===== src/rtl/dmem_arbiter.sv =====
`default_nettype none
// ============================================================================
// Module   : dmem_arbiter
// Purpose  : Round-robin two-port arbiter sequencing data-memory accesses
//            through a fixed ack / strobe / response schedule with fault check.
// Revision : 1.0 - initial release
// ============================================================================
module dmem_arbiter #(
  parameter int MEM_BYTES   = 4096,
  parameter bit ALIGN_CHECK = 1'b1
) (
  input  logic        clk,
  input  logic        rst,
  input  logic        p0_req,
  input  logic [31:0] p0_addr,
  input  logic [31:0] p0_wdata,
  input  logic        p0_we,
  input  logic        p0_byte,
  output logic        p0_ack,
  output logic        p0_done,
  output logic [31:0] p0_rdata,
  output logic        p0_err,
  input  logic        p1_req,
  input  logic [31:0] p1_addr,
  input  logic [31:0] p1_wdata,
  input  logic        p1_we,
  input  logic        p1_byte,
  output logic        p1_ack,
  output logic        p1_done,
  output logic [31:0] p1_rdata,
  output logic        p1_err,
  output logic [31:0] mem_address,
  output logic [31:0] mem_write_data,
  output logic        mem_write_enable,
  output logic        mem_read_enable,
  output logic        mem_byte_enable,
  input  logic [31:0] mem_read_data,
  output logic        busy,
  output logic        grant
);

  localparam logic [31:0] c_byte_limit = 32'(MEM_BYTES);
  localparam logic [31:0] c_word_limit = 32'(MEM_BYTES - 4);

  typedef enum logic [1:0] {
    S_IDLE  = 2'd0,
    S_ISSUE = 2'd1,
    S_RESP  = 2'd2
  } state_t;

  state_t      r_state;
  state_t      w_state_nxt;
  logic        r_last_grant;
  logic        r_grant;
  logic [31:0] r_addr;
  logic [31:0] r_wdata;
  logic        r_we;
  logic        r_byte;
  logic        r_fault;

  logic        w_accept;
  logic        w_sel;
  logic [31:0] w_sel_addr;
  logic [31:0] w_sel_wdata;
  logic        w_sel_we;
  logic        w_sel_byte;
  logic        w_fault;
  logic [31:0] w_rdata;

  // Contention goes to the port that did not win last time.
  always_comb begin
    w_accept    = (r_state == S_IDLE) && (p0_req || p1_req);
    w_sel       = (p0_req && p1_req) ? ~r_last_grant : p1_req;
    w_sel_addr  = w_sel ? p1_addr  : p0_addr;
    w_sel_wdata = w_sel ? p1_wdata : p0_wdata;
    w_sel_we    = w_sel ? p1_we    : p0_we;
    w_sel_byte  = w_sel ? p1_byte  : p0_byte;
  end

  // Full 32-bit compares so an address near 2^32 cannot wrap into range.
  always_comb begin
    if (w_sel_byte) begin
      w_fault = (w_sel_addr >= c_byte_limit);
    end else begin
      w_fault = (w_sel_addr > c_word_limit) ||
                ((ALIGN_CHECK != 1'b0) && (w_sel_addr[1:0] != 2'b00));
    end
  end

  always_ff @(posedge clk or posedge rst) begin
    if (rst) begin
      r_state      <= S_IDLE;
      r_last_grant <= 1'b1;
      r_grant      <= 1'b0;
      r_addr       <= 32'd0;
      r_wdata      <= 32'd0;
      r_we         <= 1'b0;
      r_byte       <= 1'b0;
      r_fault      <= 1'b0;
    end else begin
      r_state <= w_state_nxt;
      if (w_accept) begin
        r_grant      <= w_sel;
        r_last_grant <= w_sel;
        r_addr       <= w_sel_addr;
        r_wdata      <= w_sel_wdata;
        r_we         <= w_sel_we;
        r_byte       <= w_sel_byte;
        r_fault      <= w_fault;
      end
    end
  end

  always_comb begin
    w_state_nxt = r_state;
    case (r_state)
      S_IDLE:  if (w_accept) w_state_nxt = S_ISSUE;
      S_ISSUE: w_state_nxt = S_RESP;
      S_RESP:  w_state_nxt = S_IDLE;
      default: w_state_nxt = S_IDLE;
    endcase
  end

  always_comb begin
    p0_ack           = w_accept && !w_sel;
    p1_ack           = w_accept &&  w_sel;
    p0_done          = (r_state == S_RESP) && !r_grant;
    p1_done          = (r_state == S_RESP) &&  r_grant;
    busy             = (r_state == S_ISSUE) || (r_state == S_RESP);
    grant            = r_grant;
    mem_address      = r_addr;
    mem_write_data   = r_wdata;
    mem_byte_enable  = r_byte;
    mem_write_enable = (r_state == S_ISSUE) &&  r_we && !r_fault;
    mem_read_enable  = (r_state == S_ISSUE) && !r_we && !r_fault;
    w_rdata          = 32'd0;
    if ((r_state == S_RESP) && !r_we && !r_fault) begin
      w_rdata = r_byte ? {24'd0, mem_read_data[7:0]} : mem_read_data;
    end
    p0_rdata = p0_done ? w_rdata : 32'd0;
    p1_rdata = p1_done ? w_rdata : 32'd0;
    p0_err   = p0_done && r_fault;
    p1_err   = p1_done && r_fault;
  end

endmodule
`default_nettype wire


===== config.mk =====
export PLATFORM = ihp-sg13g2
export DESIGN_NAME = dmem_arbiter
export DESIGN_NICKNAME = d
export VERILOG_FILES = /design/src/rtl/dmem_arbiter.sv
export SDC_FILE = /design/constraint.sdc
export NUM_CORES = 1
export LEC_CHECK = 0
export BUFFER_PORTS_ARGS = -buffer_cell sg13g2_buf_2
export CORE_MARGIN = 22
export CORE_UTILIZATION = 40
export CTS_CLUSTER_DIAMETER = 120
export DETAILED_ROUTE_END_ITERATION = 8
export MAX_ROUTING_LAYER = Metal4
export PLACE_DENSITY_LB_ADDON = 0.12
export SETUP_SLACK_MARGIN = 0.02
export SKIP_LAST_GASP = 1
export SYNTH_ARGS = -nofsm -noshare
export SYNTH_HDL_FRONTEND = slang
export SYNTH_SLANG_ARGS = --single-unit

===== constraint.sdc =====
create_clock -name clk -period 2.1 [get_ports clk]
set_clock_uncertainty 0.1 [all_clocks]
set_input_delay 0.42 -clock clk [delete_from_list [all_inputs] [get_ports clk]]
set_output_delay 0.42 -clock clk [all_outputs]
set_load 0.01 [all_outputs]

**Word-level counts from Yosys, hierarchy flattened**

Index checks and enable logic that the tools add are counted.

- Divide/modulo/power cells: 0
- Equal/unequal tests: 3
- $lt $le $gt $ge: 2
- Mux-type cells: 12
- Bitwise logic cells: 1
- Reductions and logical operators: 23
- Shift-type cells: 0
- Multipliers: 0
- Add/sub/neg operators: 0

Operator list:

| kind | number |
|---|---|
| $mux W32 | 6 |
| $ge A32 B13 Y1 const B | 1 |
| $gt A32 B12 Y1 const B | 1 |
| $logic_and A1 B1 Y1 | 14 |
| $logic_not A1 Y1 | 4 |
| $mux W1 | 4 |
| $pmux W2 S2 | 1 |
| $logic_or A1 B1 Y1 | 3 |
| $eq A2 B1 Y1 const B | 1 |
| $eq A2 B2 Y1 const B | 1 |
| $logic_not A2 Y1 | 1 |
| $mux W2 | 1 |
| $ne A2 B2 Y1 const B | 1 |
| $reduce_bool A2 Y1 | 1 |
| $not A1 Y1 | 1 |

- ROM bits: 0
- Bits in latches: 0
- Register bits after elaboration: 71
- Logic and storage cells: 49
- Memories kept: 0
- Input port bits: 168
- Bits in writable memories: 0

**Longest topological paths before layout**

- Depth in word-level cells: 6
- Gate-level depth with buffers: 8
- Mapped depth without buffers: 5

**Worst setup path after synthesis**

OpenSTA, ideal clock, no wires.

- Kind: input -> output
- Start: input port p0_req
- End: output port p0_ack
- Setup slack: 638 ps
- Arrival time: 942 ps
- Cell stages on the path: 6
- Data required time: 1580 ps
- Cells stage by stage: nand2b_1 > and2_1 > buf_4 > nor2_1 > buf_2 > buf_4

- Longest elaborated chain between the ends: 4
- Elaborated cells on any way between the ends: 6

Ends and longest elaborated chain:

| what | line | RTL |
|---|---|---|
| start, declared | 14 | `input logic p0_req,` |
| $logic_and A1 B1 Y1 | 73 | `w_sel = (p0_req && p1_req) ? ~r_last_grant : p1_req;` |
| $mux W1 | 73 |  |
| $logic_not A1 Y1 | 125 | `p0_ack = w_accept && !w_sel;` |
| $logic_and A1 B1 Y1 (*) | 125 |  |
| end, declared | 19 | `output logic p0_ack,` |

Mark *: on every way between the ends. The rest lies on a longest branch, timed or not.

**Final worst setup path**

- Start: register r_state[1]
- End: output port p1_rdata[27]

- Longest elaborated chain between the ends: 5
- Elaborated cells on any way between the ends: 6

Ends and longest elaborated chain:

| what | line | RTL |
|---|---|---|
| start, declared | 51 | `state_t r_state;` |
| start signal, assigned | 101 | `r_state <= w_state_nxt;` |
| $eq A2 B2 Y1 (*) | 128, 137 |  |
| $logic_and A1 B1 Y1 (2 in series) | 137 | `if ((r_state == S_RESP) && !r_we && !r_fault) begin` |
| $mux W32 | 137 |  |
| $mux W32 (*) | 141 | `p1_rdata = p1_done ? w_rdata : 32'd0;` |
| end, declared | 30 | `output logic [31:0] p1_rdata,` |

Marked as above.

==> impl_metrics.csv <==
group,metric,value,unit
route,routed_wl,21.7,mm
critical_path,cp_slowest_cell,"dfrbpq_1",
sta,setup-tns-final,0,ns
sta,setup_viol,0,
logic_synthesis,netlist_instances,377,
die,start_util,40.2,%
cts,cts_tree,"done",
critical_path,path_delay_family,"simple AND/OR/NAND/NOR gates",
logic_synthesis,yosysUniqueCellTypes,27,
power,power,5.86,mW
die,io_pins,307,
route,wl_metal3,10.0,mm
outcome,failed_checks,"max-fanout violations",
sta,tightest_slew,0.363,ns
placed_design,dp_hpwl,18.8,mm
die,design.core.area,17600,um2
sta,slew_viol_final,0,
route,vias,3786,
sta,max_freq,522,MHz
min_path,min_path_type,"primary input to flip-flop",
cts,postCtsHoldBufs,0,
route,drtIter0Drc,133,
global_route,grt_max_degree,17,
die,chipHeight,177,um
critical_path,path_buf_inv,3,
cts,htreeDepth,4,
route,post_drt_wl_per_cell,29.8,um
global_route,antenna_found_initial,0,
logic_synthesis,synth_top_area_share,49.1,%
cts,numCtsBuffers,17,
critical_path,cp_max_fo,8,
critical_path,cp-end-kind,"output port",
logic_synthesis,avgSynthCellArea,18.8,um2
placed_design,io_buffers,306,
global_route,grt_pass1_vias,4127,
cells_and_area,antenna_cells,0,
global_route,grt_usage,12.4,%
route,wl_metal4,273,um
route,dr.pass1.iters,4,
logic_synthesis,synth_nets,545,
power,cellPowerDensity,568,nW/um2
critical_path,crit_required,1.58,ns
logic_synthesis,ys_warn_count,1,
cts,clockBufferDepth,2,
logic_synthesis,ys_seq_area_share,49.1,%
cells_and_area,drive_gt1_share,46.0,%
die,rows,35,
critical_path,crit_chain,"nor2b_2 > nand2_2 > nor4_2 > buf_2 > buf_1 > and2_1 > buf_2",
outcome,outcome,"finished with violations",
job,maxCapViolations,0,
cts,worstSkewPairLatency,0.32,ns
critical_path,critPathMostFrequentCell,"buf_2",
placed_design,place_congestion,0.775,
global_route,grt_pass1_wl,30.4,mm
route,metal2_length,11.4,mm
sta,rsz0062_at_grt,"false",
logic_synthesis,ys_seq_elements,71,
placed_design,dpl-instance-area,9860,um2
logic_synthesis,syn-cell-area,7080,um2
critical_path,path_class,"flip-flop to output port",
route,routed_via_density,5.19,
power,ir_drop,10500,uV
cells_and_area,nNetsFinal,891,
die,dieArea,31300,um2
route,antenna_left,0,
die,tapCellCount,0,
die,die_w,177,um
cells_and_area,fin_area,10300,um2
critical_path,crit_path_start_kind,"flip-flop",
sta,fin_crit,1.92,ns
cts,clk_pin_slew,0.03,ns
cts,cts-root-buf,"buf_4",
sta,holdWs,0.188,ns
critical_path,cp.arrival,1.40,ns
logic_synthesis,synth_top_area_cell,"dfrbpq_1",
cells_and_area,area_growth,45.7,%
sta,max_slew_margin,85.5,%
logic_synthesis,synth_area_leaders,"dfrbpq_1, mux2_1, and2_1, a22oi_1, o21ai_1",
power,power_leakage,534,nW
sta,period_share,91.3,%
critical_path,slowest_delay,0.20,ns
route,drc,0,
sta,hold_viol,0,
global_route,grt-ovfl-total,0,
sta,drv_fanout,1,
cts,cts.sinks,71,
[through the flow]
stage / utilization [%] / cells / setup WS, ns
after floorplan: - / 377 / 0.134
after global placement: 56.0 / 702 / 0.330
after detailed placement: 56.0 / 702 / 0.285
after CTS: 58.5 / 728 / 0.143
after global routing: 58.6 / 730 / 0.0604
final: 58.6 / 730 / 0.182
[layer usage]
metal,share of wire [%],GRT usage (%),up-vias
Metal2,53,22.0,1693
Metal4,1.3,0,0
Metal3,46,14.4,42
Metal1,-,-,2051
Metal5,0,-,-
[final timing paths]
check / from / end / slack (ns) / cells after the start
worst max-delay path: r_state[1] / p1_rdata[27] / 0.18 / 7
worst min-delay path: p0_wdata[23] / mem_write_data[23] / 0.19 / 3
worst max register to register: r_state[0] / mem_address[8] / 0.56 / 7
worst min register to register: mem_write_data[30] / mem_write_data[30] / 0.20 / 2
max in group asynchronous: rst / r_fault / 1.07 / 4
min in group asynchronous: rst / mem_address[9] / 0.30 / 2
[where the power goes]
part | switching, mW | internal (mW)
logic | 0.892 | 1.03
registers | 0.229 | 2.75
clock network | 0.373 | 0.585
[worst register-to-register path: stages (launching register included)]
cell and delay, ns:
dfrbpq_1 0.20, nor2_1 0.10, nand2b_1 0.18, nor2_1 0.26
buf_1 0.22, buf_1 0.19, a22oi_1 0.12, o21ai_1 0.05
[final cells by class]
cell class / instances / area [um2]
inverter: 34 / 187
multi-input combinational: 247 / 3090
clock buffer: 17 / 392
timing repair buffer: 352 / 3120
fill: 944 / 7280
clock inverter: 9 / 49.0
sequential: 71 / 3480
[placed cells by master (no fill, tap or decap), drive strengths merged, types with 5 or more instances in the layout]
master,synthesis,layout
o21ai,28,28
and2,65,65
buf,25,369
a22oi,27,27
dfrbpq,71,71
nor4,6,6
nor3,9,9
mux2,81,81
nor2,7,7
nand2,7,7
nand2b,5,5
inv,34,43
[registers in the layout, indices dropped and copies added (netlist names)]
signal,cells
grant,1
mem_address,32
mem_byte_enable,1
mem_write_data,32
r_fault,1
r_last_grant,1
r_state,2
r_we,1
[Yosys cell counts (all sizes together)]
| master | instances |
|---|---|
| nand4 | 2 |
| dfrbpq | 71 |
| nand2 | 7 |
| mux2 | 81 |
| nand2b | 5 |
| nor2b | 3 |
| o21ai | 28 |
| nand3 | 2 |
| buf | 25 |
| inv | 34 |
| and2 | 65 |
| nor3 | 9 |
| or4 | 2 |
| a22oi | 27 |
| a21o | 2 |
| nor4 | 6 |
| nor2 | 7 |
| a221oi | 1 |
[logic make-up after synthesis]
group | synth area share (%)
AO/OA/AOI/OAI | 8.29
buffers and inverters | 7.23
multiplexers | 20.8
AND/OR/NAND/NOR | 14.6
flip-flops | 49.1
[repair_timing]
item                       CTS  global route
setup endpoints to repair    0             5
resized for setup            0             0
setup buffers                0             2
Note: power is estimated with default switching activity, not from simulation.
